===== config.mk =====
export PLATFORM = asap7
export DESIGN_NAME = cordic_cfg_ctrl
export DESIGN_NICKNAME = d
export VERILOG_FILES = /design/src/rtl/cordic_cfg_ctrl.sv
export SDC_FILE = /design/constraint.sdc
export NUM_CORES = 1
export LEC_CHECK = 0
export BUFFER_PORTS_ARGS = -buffer_cell BUFx2_ASAP7_75t_R
export CAP_MARGIN = 20
export CORE_ASPECT_RATIO = 0.6
export CORE_MARGIN = 2
export CORE_UTILIZATION = 30
export CORNER = BC
export CTS_CLUSTER_SIZE = 20
export DETAILED_ROUTE_END_ITERATION = 8
export GPL_TIMING_DRIVEN = 0
export PLACE_DENSITY = 0.55
export SLEW_MARGIN = 20
export SYNTH_ARGS = -nofsm -noshare
export SYNTH_HDL_FRONTEND = slang
export SYNTH_SLANG_ARGS = --single-unit

===== constraint.sdc =====
# times in ps, capacitances in fF
create_clock -name clk -period 1000 [get_ports clk]
set_input_delay 150 -clock clk [delete_from_list [all_inputs] [get_ports clk]]
set_output_delay 150 -clock clk [all_outputs]
set_load 2 [all_outputs]

===== src/rtl/cordic_cfg_ctrl.sv =====
// Configuration/sequencing controller for the pipelined CORDIC DDS core:
// streams the coefficient table in, flushes the pipeline, then runs with an optional fcw sweep.
module cordic_cfg_ctrl #(
  parameter int ENTRIES   = 64,
  parameter int FLUSH_CYC = 7
) (
  input  logic                       clk,
  input  logic                       reset,
  input  logic                       load_start,
  input  logic                       run_start,
  input  logic                       stop,
  input  logic [15:0]                hw_data,
  input  logic                       hw_valid,
  output logic                       hw_ready,
  input  logic                       sweep_en,
  input  logic [15:0]                fcw_start,
  input  logic [15:0]                fcw_step,
  input  logic [15:0]                fcw_stop,
  input  logic [15:0]                dwell,
  input  logic [15:0]                offset_in,
  output logic                       cen,
  output logic                       wen,
  output logic [$clog2(ENTRIES)-1:0] index_wri,
  output logic [47:0]                D,
  output logic [15:0]                fcw,
  output logic [15:0]                offset,
  output logic                       busy,
  output logic                       loaded,
  output logic                       sweep_done
);

  localparam int IW = $clog2(ENTRIES);
  localparam int FW = $clog2(FLUSH_CYC + 1);

  typedef enum logic [1:0] {S_IDLE, S_LOAD, S_FLUSH, S_RUN} state_t;

  state_t          r_state, w_state_next;
  logic [1:0]      r_word_cnt;
  logic [IW-1:0]   r_entry_cnt;
  logic [FW-1:0]   r_flush_cnt;
  logic [15:0]     r_dwell_cnt;
  logic [31:0]     r_asm;
  logic            r_hw_ready, r_cen, r_wen, r_busy, r_loaded, r_sweep_done;
  logic [IW-1:0]   r_index;
  logic [47:0]     r_d;
  logic [15:0]     r_fcw, r_offset;

  logic            w_xfer, w_last_word, w_dwell_hit, w_wrap;
  logic [15:0]     w_dwell_inc, w_dwell_max;
  logic [16:0]     w_sum;

  // hw_ready is only ever high while in LOAD, so it alone qualifies a transfer
  assign w_xfer      = hw_valid & r_hw_ready;
  assign w_last_word = w_xfer && (r_word_cnt == 2'd2);
  assign w_dwell_inc = r_dwell_cnt + 16'd1;
  assign w_dwell_max = (dwell == 16'd0) ? 16'd1 : dwell;
  assign w_dwell_hit = (w_dwell_inc >= w_dwell_max);
  assign w_sum       = {1'b0, r_fcw} + {1'b0, fcw_step};
  assign w_wrap      = w_sum[16] || (w_sum[15:0] > fcw_stop);

  always_ff @(posedge clk) begin
    if (reset) r_state <= S_IDLE;
    else       r_state <= w_state_next;
  end

  always_comb begin
    w_state_next = r_state;
    case (r_state)
      S_IDLE: begin
        if (load_start)                w_state_next = S_LOAD;
        else if (run_start && r_loaded) w_state_next = S_RUN;
      end
      S_LOAD: begin
        if (stop) w_state_next = S_IDLE;
        else if (w_last_word && (r_entry_cnt == IW'(ENTRIES - 1))) w_state_next = S_FLUSH;
      end
      S_FLUSH: begin
        if (stop) w_state_next = S_IDLE;
        else if (r_flush_cnt == FW'(FLUSH_CYC)) w_state_next = S_RUN;
      end
      S_RUN: begin
        if (stop)            w_state_next = S_IDLE;
        else if (load_start) w_state_next = S_LOAD;
      end
      default: w_state_next = S_IDLE;
    endcase
  end

  always_ff @(posedge clk) begin
    if (reset) begin
      r_word_cnt   <= '0;
      r_entry_cnt  <= '0;
      r_flush_cnt  <= '0;
      r_dwell_cnt  <= '0;
      r_asm        <= '0;
      r_hw_ready   <= 1'b0;
      r_cen        <= 1'b0;
      r_wen        <= 1'b0;
      r_busy       <= 1'b0;
      r_loaded     <= 1'b0;
      r_sweep_done <= 1'b0;
      r_index      <= '0;
      r_d          <= '0;
      r_fcw        <= '0;
      r_offset     <= '0;
    end else begin
      r_wen        <= 1'b0;
      r_sweep_done <= 1'b0;
      r_busy       <= (w_state_next != S_IDLE);
      r_hw_ready   <= (w_state_next == S_LOAD);
      r_cen        <= (w_state_next == S_RUN);

      if (r_state != S_LOAD && w_state_next == S_LOAD) begin
        r_loaded    <= 1'b0;
        r_word_cnt  <= '0;
        r_entry_cnt <= '0;
      end

      if (r_state != S_RUN && w_state_next == S_RUN) begin
        r_fcw       <= fcw_start;
        r_offset    <= offset_in;
        r_dwell_cnt <= '0;
      end

      case (r_state)
        S_LOAD: begin
          if (!stop && w_xfer) begin
            case (r_word_cnt)
              2'd0:    begin r_asm[31:16] <= hw_data; r_word_cnt <= 2'd1; end
              2'd1:    begin r_asm[15:0]  <= hw_data; r_word_cnt <= 2'd2; end
              default: begin
                r_d         <= {r_asm, hw_data};
                r_index     <= r_entry_cnt;
                r_wen       <= 1'b1;
                r_entry_cnt <= r_entry_cnt + 1'b1;
                r_word_cnt  <= 2'd0;
              end
            endcase
          end
          if (w_state_next == S_FLUSH) r_flush_cnt <= '0;
        end
        S_FLUSH: begin
          r_flush_cnt <= r_flush_cnt + 1'b1;
          if (w_state_next == S_RUN) r_loaded <= 1'b1;
        end
        S_RUN: begin
          // step only while staying in RUN so fcw holds its last value on exit
          if (w_state_next == S_RUN) begin
            if (w_dwell_hit) begin
              r_dwell_cnt <= '0;
              if (sweep_en) begin
                if (w_wrap) begin
                  r_fcw        <= fcw_start;
                  r_sweep_done <= 1'b1;
                end else begin
                  r_fcw <= w_sum[15:0];
                end
              end
            end else begin
              r_dwell_cnt <= w_dwell_inc;
            end
          end
        end
        default: ;
      endcase
    end
  end

  assign hw_ready   = r_hw_ready;
  assign cen        = r_cen;
  assign wen        = r_wen;
  assign index_wri  = r_index;
  assign D          = r_d;
  assign fcw        = r_fcw;
  assign offset     = r_offset;
  assign busy       = r_busy;
  assign loaded     = r_loaded;
  assign sweep_done = r_sweep_done;

endmodule


==> results of run 1 <==
-- critical path, delay by kind of cell --
kind,cells,cell delay (ps)
buffers and inverters,2,28
and+or+nand+nor,5,113
adders and majority gates,2,87
AOI/OAI and AO/OA,7,161
-- flip-flops by register name, summed over array words and instances, names as in the netlist, 2 cells and up --
register / count
r_word_cnt: 2
D: 48
offset: 16
r_state: 2
r_dwell_cnt: 16
index_wri: 6
fcw: 16
r_flush_cnt: 3
r_asm: 32
r_entry_cnt: 6
-- stage by stage --
step	worst slack, ps	hold WS [ps]	power [W]	util
CTS	509	49.3	0.000588	0.366
global route	491	51.6	0.000598	0.366
finish	503	49.0	0.000584	0.366
global placement	444	48.2	0.000290	0.348
floorplan	492	46.6	0.000272	-
detailed placement	443	49.0	0.000290	0.348
-- placed cells by master (no fill, tap or decap), drive strengths merged --
cell     count
AND2        40
AND3        17
AND4         1
AND5         1
AO21        49
AO211        1
AO22        13
AO221        6
AO31         2
AO32        11
AOI21       21
AOI211       6
AOI22        3
AOI221      17
BUF        272
CKINVDC      3
DFFHQN     153
FA           1
INV        143
MAJ          6
NAND2       89
NAND3        1
NOR2        31
NOR3         4
OA21        50
OA211      112
OA22         4
OA221        1
OA31         4
OA33         1
OAI21       11
OAI22        7
OR2         51
OR3         54
OR4         14
OR5          6
XNOR2       38
XOR2         5
-- cell families (layout without fill, tap and decap cells) --
kind of cell               count (synthesis)  count (layout)
adders and majority gates                  7               7
AOI/OAI and AO/OA                        319             319
DFF                                      153             153
buffers and inverters                    195             418
and+or+nand+nor                          309             309
xor gates and xnor gates                  43              43
-- metal layers --
layer,global-route usage,vias up,wire length [um]
M1,-,3988,-
M7,0,-,0
M2,0.163,5527,1590
M6,0,0,0
M4,0.0279,152,295
M3,0.112,533,1450
M5,0.0281,0,234
-- Yosys cell counts, types with 6 or more instances --
| master | number | area, um2 |
|---|---|---|
| AND2x2 | 40 | 3.50 |
| INVx1 | 135 | 5.90 |
| AOI221x1 | 17 | 3.47 |
| BUFx2 | 50 | 3.65 |
| OAI22x1 | 7 | 1.02 |
| OAI21x1 | 11 | 1.28 |
| NOR2x1 | 30 | 2.62 |
| DFFHQNx1 | 153 | 44.6 |
| AOI211x1 | 6 | 1.05 |
| AO22x1 | 12 | 1.57 |
| OR4x1 | 13 | 1.33 |
| AOI21x1 | 21 | 2.45 |
| OA211x2 | 112 | 13.1 |
| OA21x2 | 50 | 5.10 |
| AO221x1 | 6 | 0.875 |
| NAND2x1 | 89 | 7.79 |
| OR2x2 | 50 | 4.37 |
| MAJx2 | 6 | 0.787 |
| AO32x1 | 11 | 1.28 |
| AND3x1 | 16 | 1.40 |
| OR3x1 | 53 | 4.64 |
| AO21x1 | 47 | 4.11 |
| XNOR2x2 | 37 | 5.93 |
-- path summary, 6_finish.rpt --
path | start | to | slack, ps | depth (start not counted)
max | fcw_step[0] | fcw[14] | 503 | 16
min | r_entry_cnt[5] | r_entry_cnt[5] | 49 | 2
max reg2reg | fcw[0] | fcw[14] | 544 | 16
min reg2reg | r_entry_cnt[5] | r_entry_cnt[5] | 49 | 2
-- area by class of cell --
type                    instances  share of cell area
plain buffers                  58              0.0295
clock buffers                  22              0.0400
flip-flops and latches        153               0.286
clock inverters                 9              0.0101
repair buffers                192              0.0897
well taps                     148              0.0276
multi-input cells             678               0.479
inverters                     137              0.0386
-- power breakdown --
| part | internal, W | total, W | switching [W] |
|---|---|---|---|
| Sequential | 0.000232 | 0.000233 | 0.000000758 |
| Clock | 0.000185 | 0.000301 | 0.000116 |
| Combinational | 0.0000243 | 0.0000497 | 0.0000252 |
==> qor.yml, run 1 <==
place:
  placed_area_um2: 148
  post-place-cells: 1366
  io_buffers: 192
  dp_hpwl_mm: 2.87
  gp_congestion: 0.583
synthesis:
  synth-seq-cells: 153
  synth_ff_type: "DFFHQNx1"
  yosysUniqueCellTypes: 51
  synth_comb_area_leader: "compound AO/OA/AOI/OAI gates"
  ys_async_sr_fraction: 0
  syn_area_per_cell_um2: 0.127
  synth_area_um2: 130
  yosysWarnings: 1
  yosys.area_share.xor_xnor: 0.0532
  synth-seq-area-share: 0.343
  syn-num-nets: 1130
  synthAdderAreaFrac: 0.00763
  netlist_instances: 1026
  synth_compound_area_frac: 0.297
  synth-simple-area-share: 0.217
die:
  start_util: 0.305
  rows: 59
  fp.dieW_um: 30.9
  dieArea_um2: 621
  die_y_um: 20.1
  coreArea_um2: 427
  io_pins: 195
cells_and_area:
  area_delta_synth_final_pct: 20.1
  diodes: 0
  nets: 1341
  fillers: 2108
  seqCellArea_um2: 44.6
  fin_cells: 1397
  drive_gt1_frac: 0.486
  multi_input_area_um2: 74.7
  final_cell_area_um2: 156
timing:
  setup_violations: 0
  fin_crit_sh: 0.497
  max_freq_mhz: 2010
  slew_headroom: 0.740
  final_max_slew_viol_count: 0
  hold_viol: 0
  finalSetupTns_ps: 0
  tightest_slew_ps: 83.1
  clock_skew_ps: 5.31
  rsz0062_at_grt: "false"
  final.min_clock_period_ps: 497
critical_path:
  critPathMaxFanout: 10
  critPathMaxStageDelay_ps: 66
  start_kind: "input pin"
  cp.required_ps: 1052
  arrival_ps: 549
  cp_cell_sequence: "BUFx2 > AND2x2 > FAx1 > AND2x2 > AO21x1 > MAJx2 > OR2x2 > OA31x2 > OA211x2 > OR3x1 > OA211x2 > OA221x2 > OA31x2 > OR2x6 > BUFx12f > OA21x2"
  cp-end-kind: "flop"
  cpMaxStageDelayCell: "FAx1"
  crit_type: "input pin to flop"
drt:
  drc: 0
  vias: 10200
  dr.pass1.iters: 4
  wl_mm: 3.58
  detail-route-antenna-nets: 0
  drt_iter0_drc: 225
  wl_per_cell_um: 2.56
  vias_per_cell: 7.30
cts:
  clockBufferDepth: 2
  htreeDepth: 4
  worstSkewPairLatency_ps: 61
  numCtsBuffers: 17
  tritoncts: "built"
  clk_pin_slew_worst_paths_ps: 10
  ctsResizeCount: 0
  numClockSinks: 153
  hold_buffers: 0
  post_cts.repair.setup_buffers: 0
  root_buffer: "BUFx8"
global_route:
  grt_pass1_wl_mm: 5.21
  track_usage: 0.0670
  grt.overflow.total: 0
  grt_pass1_vias: 8977
  grt_start_max_net_pins: 17
job:
  drv_cap: 0
power_and_ir_drop:
  powerDensity_mw_per_mm2: 3740
  peakVddDrop_v: 0.00196
  p_leak_nw: 109
min_path:
  hold_path_class: "flop to flop"
run_status:
  outcome: "finished, final reports clean"
No activity file was read; power rests on OpenSTA's default activity.
==> run 2: changes to the inputs <==
clock period = 460 ps   (was 1000 ps; I/O delays follow)
==> run 2 against run 1 <==
- die area did not move
- clock skew rose by 0.26 ps
- routed wire length did not move
- flip-flop and latch count did not move
- largest cell class unchanged
==> qor.yml, run 2 (synthesis results as in run 1) <==
run_status:
  outcome: "finished, final reports clean"
critical_path:
  cp-end-kind: "flop"
  critPathTopFamily: "simple AND/OR/NAND/NOR gates"
  start_kind: "flop"
  cpMaxStageDelayCell: "DFFHQNx1"
  arrival_ps: 500  # -49 ps
  critPathMaxStageDelay_ps: 45  # -21 ps
  cp_cell_sequence: "INVx1 > AND2x2 > FAx1 > INVx1 > MAJx2 > MAJx2 > AO21x1 > XOR2x2 > XNOR2x2 > OR5x1 > OR5x1 > OA221x2 > OA31x2 > OR2x6 > BUFx12f > OA21x2"
  regToRegSetupSlack_ps: 15  # -529 ps
  crit_type: "flop to flop"
  critPathBufInv: 3  # +1
  cp.required_ps: 515  # -537 ps
  critPathMaxFanout: 10  # unchanged
place:
  dp_hpwl_mm: 2.87  # unchanged
  gp_congestion: 0.583  # unchanged
  io_buffers: 192  # unchanged
cells_and_area:
  area_delta_synth_final_pct: 20.4
  final_common_cell: "BUFx2"
  nets: 1345  # +0.30%
  fillers: 2110  # +0.095%
  largest_register_ffs: 48  # unchanged
  diodes: 0  # unchanged
  multi_input_area_um2: 74.7  # unchanged
  final_cell_mix: "BUFx2 (244), DFFHQNx1 (153), INVx1 (135)"
  seqCellArea_um2: 44.6  # unchanged
  post-route-util: 0.367  # +0.000820
  drive_gt1_frac: 0.488  # +0.00164
global_route:
  grt_pass1_wl_mm: 5.21  # unchanged
  grt_start_max_net_pins: 17  # unchanged
  grt.overflow.total: 0  # unchanged
  grt_pass1_vias: 8977  # unchanged
  track_usage: 0.0670  # unchanged
cts:
  numClockSinks: 153  # unchanged
  clockBufferDepth: 2  # unchanged
  post_cts.repair.setup_buffers: 0  # unchanged
  hold_buffers: 0  # unchanged
  ctsResizeCount: 0  # unchanged
  worstSkewPairLatency_ps: 61  # about the same
  numCtsBuffers: 17  # unchanged
  tritoncts: "built"
  root_buffer: "BUFx8"
  clk_pin_slew_worst_paths_ps: 12  # +2 ps
  htreeDepth: 4  # unchanged
timing:
  slew_headroom: 0.803  # +0.0622
  tightest_slew_ps: 63.2  # -19.9 ps
  fin_crit_sh: 0.968
  finalSetupTns_ps: 0  # unchanged
  final_max_slew_viol_count: 0  # unchanged
  final.min_clock_period_ps: 445
  hold_viol: 0  # unchanged
  setup_violations: 0  # unchanged
  max_freq_mhz: 2250
  rsz0062_at_grt: "false"
  clock_skew_ps: 5.57  # +0.262 ps
power_and_ir_drop:
  power_w: 0.00127  # +120%
  peakVddDrop_v: 0.00426  # +120%
  powerDensity_mw_per_mm2: 8110  # +120%
  p_leak_nw: 110  # +0.41%
drt:
  wl_per_cell_um: 2.55  # -0.29%
  dr.pass1.iters: 4  # unchanged
  dr_wl_m4_um: 299  # +1.4%
  drc: 0  # unchanged
  vias_per_cell: 7.32  # +0.27%
  vias: 10300  # +0.56%
  detail-route-antenna-nets: 0  # unchanged
  drt_iter0_drc: 211  # -6.2%
  m3WireLength_mm: 1.45  # unchanged
  wl_m2_mm: 1.59  # -0.44%
  wl_mm: 3.58  # unchanged
job:
  drv_cap: 0  # unchanged
die:
  io_pins: 195  # unchanged
  coreArea_um2: 427  # unchanged
  fp.dieW_um: 30.9  # unchanged
  die_y_um: 20.1  # unchanged
  dieArea_um2: 621  # unchanged
  start_util: 0.305  # unchanged
  rows: 59  # unchanged
min_path:
  hold_path_class: "input pin to flop"
run 2: cell count changes in the layout (fill, tap and decap cells not counted):
| cell | before | now |
|---|---|---|
| BUFx3 | 5 | 9 |
run 2: worst paths after layout:
| check | start | depth (start not counted) | end |
|---|---|---|---|
| setup / recovery | fcw[0] | 16 | fcw[14] |
| hold / removal | fcw_start[5] | 2 | fcw[5] |
| setup reg to reg | fcw[0] | 16 | fcw[14] |
| hold reg to reg | r_flush_cnt[2] | 2 | r_flush_cnt[2] |
run 2: per-stage QoR:
step	std cells	area [um2]	hold slack [ps]	setup slack, ps
2_1_floorplan	1026	130	46.6	33.1
3_3_place_gp	1366	148	48.2	-14.8
3_5_place_dp	1366	148	49.0	-15.7
4_1_cts	1397	156	19.4	8.07
5_1_grt	1401	156	18.3	2.41
6_report	1401	156	21.7	14.9
run 2: area by class of cell:
cell class / count / share of cell area
Sequential cell: 153 / 0.285
Buffer: 58 / 0.0295
Inverter: 137 / 0.0385
Clock inverter: 9 / 0.0101
Clock buffer: 22 / 0.0399
Timing Repair Buffer: 196 / 0.0917
Tap cell: 148 / 0.0276
Multi-Input combinational cell: 678 / 0.478
run 2: metal layers:
metal | vias up | GRT usage | share of wire
M5 | 0 | 0.0281 | 0.067
M1 | 3996 | - | -
M3 | 546 | 0.112 | 0.41
M6 | 0 | 0 | 0
M2 | 5552 | 0.163 | 0.44
M7 | - | 0 | 0
M4 | 163 | 0.0279 | 0.084
run 2: power by group:
| part | internal (W) | leakage [nW] | switching, W |
|---|---|---|---|
| sequential | 0.000505 | 25.2 | 0.00000164 |
| clock | 0.000401 | 6.99 | 0.000253 |
| combinational | 0.0000533 | 77.5 | 0.0000550 |
run 2: worst register-to-register path, stage by stage (launching register included):
cell      delay [ps]
DFFHQNx1          45
INVx1             14
AND2x2            20
FAx1              21
INVx1             11
MAJx2             23
MAJx2             22
AO21x1            23
XOR2x2            32
XNOR2x2           26
OR5x1             32
OR5x1             40
OA221x2           34
OA31x2            29
OR2x6             30
BUFx12f           16
OA21x2            22
==> run 3: changes to the inputs <==
CTS_BUF_LIST = BUFx4_ASAP7_75t_R BUFx8_ASAP7_75t_R   (was unset)
==> run 3 against run 2 <==
- register-to-register slack got worse by 3 ps
- power decreased by 18%
- clock power decreased by 35%
- cell area decreased by 1.9%
- critical endpoint unchanged
==> qor.yml, run 3 (synthesis results as in run 1) <==
cells_and_area:
  nets: 1343  # -0.15%
  final_cell_mix: "BUFx2 (242), DFFHQNx1 (153), INVx1 (135)"
  drive_gt1_frac: 0.487  # -0.000819
  post-route-util: 0.360  # -0.00683
  largest_register_ffs: 48  # unchanged
  area_delta_synth_final_pct: 18.1
  final_common_cell: "BUFx2"
  diodes: 0  # unchanged
place:
  dpl_worst_slack_ps: -15.7  # unchanged
  gp_congestion: 0.583  # unchanged
  io_buffers: 192  # unchanged
  dp_hpwl_mm: 2.87  # unchanged
global_route:
  grt.overflow.total: 0  # unchanged
  grt_pass1_wl_mm: 5.19  # -0.29%
  track_usage: 0.0669  # -0.000139
  grt_pass1_vias: 8934  # -0.48%
  grt_start_max_net_pins: 17  # unchanged
die:
  fp.dieW_um: 30.9  # unchanged
  rows: 59  # unchanged
  dieArea_um2: 621  # unchanged
  io_pins: 195  # unchanged
  die_y_um: 20.1  # unchanged
  start_util: 0.305  # unchanged
  coreArea_um2: 427  # unchanged
timing:
  slew_headroom: 0.803  # about the same
  final.min_clock_period_ps: 448  # +2.52 ps
  hold_viol: 0  # unchanged
  tightest_slew_ps: 62.9  # -0.234 ps
  setup_slack_ps: 12.3  # -2.52 ps
  final_max_slew_viol_count: 0  # unchanged
  max_freq_mhz: 2230  # -0.56%
  setup_violations: 0  # unchanged
  fin_crit_sh: 0.973  # +0.00547
  rsz0062_at_grt: "false"
  clock_skew_ps: 4.23  # -1.34 ps
drt:
  wl_mm: 3.57  # -0.17%
  route.top_layer_used: "M5"
  wl_m2_mm: 1.58  # about the same
  dr_wl_m4_um: 300  # +0.33%
  vias_per_cell: 7.31  # -0.14%
  wl_per_cell_um: 2.55  # about the same
  drc: 0  # unchanged
  vias: 10200  # -0.28%
  drt_iter0_drc: 209  # -0.95%
  dr.pass1.iters: 4  # unchanged
  m3WireLength_mm: 1.45  # -0.41%
  detail-route-antenna-nets: 0  # unchanged
cts:
  root_buffer: "BUFx8"
  worstSkewPairLatency_ps: 51  # -10 ps
  numClockSinks: 153  # unchanged
  ctsResizeCount: 0  # unchanged
  numCtsBuffers: 17  # unchanged
  hold_buffers: 0  # unchanged
  htreeDepth: 4  # unchanged
  tritoncts: "built"
  clockBufferDepth: 2  # unchanged
  clk_pin_slew_worst_paths_ps: 15  # +3 ps
critical_path:
  cp.required_ps: 503  # -12 ps
  critPathTopFamily: "compound AO/OA/AOI/OAI gates"
  cpMaxStageDelayCell: "DFFHQNx1"
  critPathMaxStageDelay_ps: 48  # +3 ps
  arrival_ps: 490  # -10 ps
  cp-end-kind: "flop"
  start_kind: "flop"
  crit_type: "flop to flop"
  critPathBufInv: 3  # unchanged
  cp_cell_sequence: "INVx1 > AND2x2 > FAx1 > INVx1 > MAJx2 > MAJx2 > AO21x1 > XOR2x2 > XNOR2x2 > OR5x1 > OR5x1 > OA221x2 > OA31x2 > BUFx4f > AOI221x1 > OA21x2"
  critPathMaxFanout: 10  # unchanged
run_status:
  outcome: "finished, final reports clean"
power_and_ir_drop:
  p_leak_nw: 106  # -3.2%
  peakVddDrop_v: 0.00302  # -29%
  powerDensity_mw_per_mm2: 6750  # -17%
job:
  drv_cap: 0  # unchanged
min_path:
  hold_path_class: "input pin to flop"
==> run 3: layer usage <==
metal	vias up	track usage
M7	-	0
M6	0	0
M5	0	0.0283
M4	161	0.0279
M3	518	0.112
M2	5557	0.163
M1	3992	-
==> run 3: final timing paths <==
path,slack [ps],end,cells past startpoint,start
setup reg to reg,12,fcw[14],16,fcw[0]
hold / removal,31,fcw[5],2,fcw_start[5]
hold reg to reg,49,r_flush_cnt[2],2,r_flush_cnt[2]
setup / recovery,12,fcw[14],16,fcw[0]
==> run 3: power by group <==
group | switching, W | leakage, nW | total [W] | internal, W
Combinational | 0.0000549 | 77.2 | 0.000108 | 0.0000533
Clock | 0.000218 | 3.75 | 0.000423 | 0.000205
Sequential | 0.00000164 | 25.2 | 0.000505 | 0.000504
Total | 0.000275 | 106 | 0.00104 | 0.000761
==> run 3: final cells by class <==
| type | count | area [um2] |
|---|---|---|
| buffer | 58 | 4.61 |
| clock buffer | 20 | 3.35 |
| clock inverter | 11 | 1.72 |
| fill | 2119 | 273 |
| inverter | 137 | 6.02 |
| multi-input combinational | 678 | 74.7 |
| sequential | 153 | 44.6 |
| tap | 148 | 4.32 |
| timing repair buffer | 194 | 14.2 |
==> run 3: stage by stage <==
step / setup TNS (ps) / power, W / area [um2] / cells / hold WS, ps
after global routing: 0 / 0.00106 / 154 / 1399 / 27.9
after CTS: 0 / 0.00104 / 153 / 1397 / 28.9
final: 0 / 0.00104 / 154 / 1399 / 31.5
after detailed placement: -153 / 0.000631 / 148 / 1366 / 49.0
after floorplan: 0 / 0.000591 / 130 / 1026 / 46.6
after global placement: -147 / 0.000630 / 148 / 1366 / 48.2
==> run 3: timing repair <==
action,CTS,global route
setup buffers,0,2
hold endpoints to repair,0,0
setup endpoints to repair,0,10
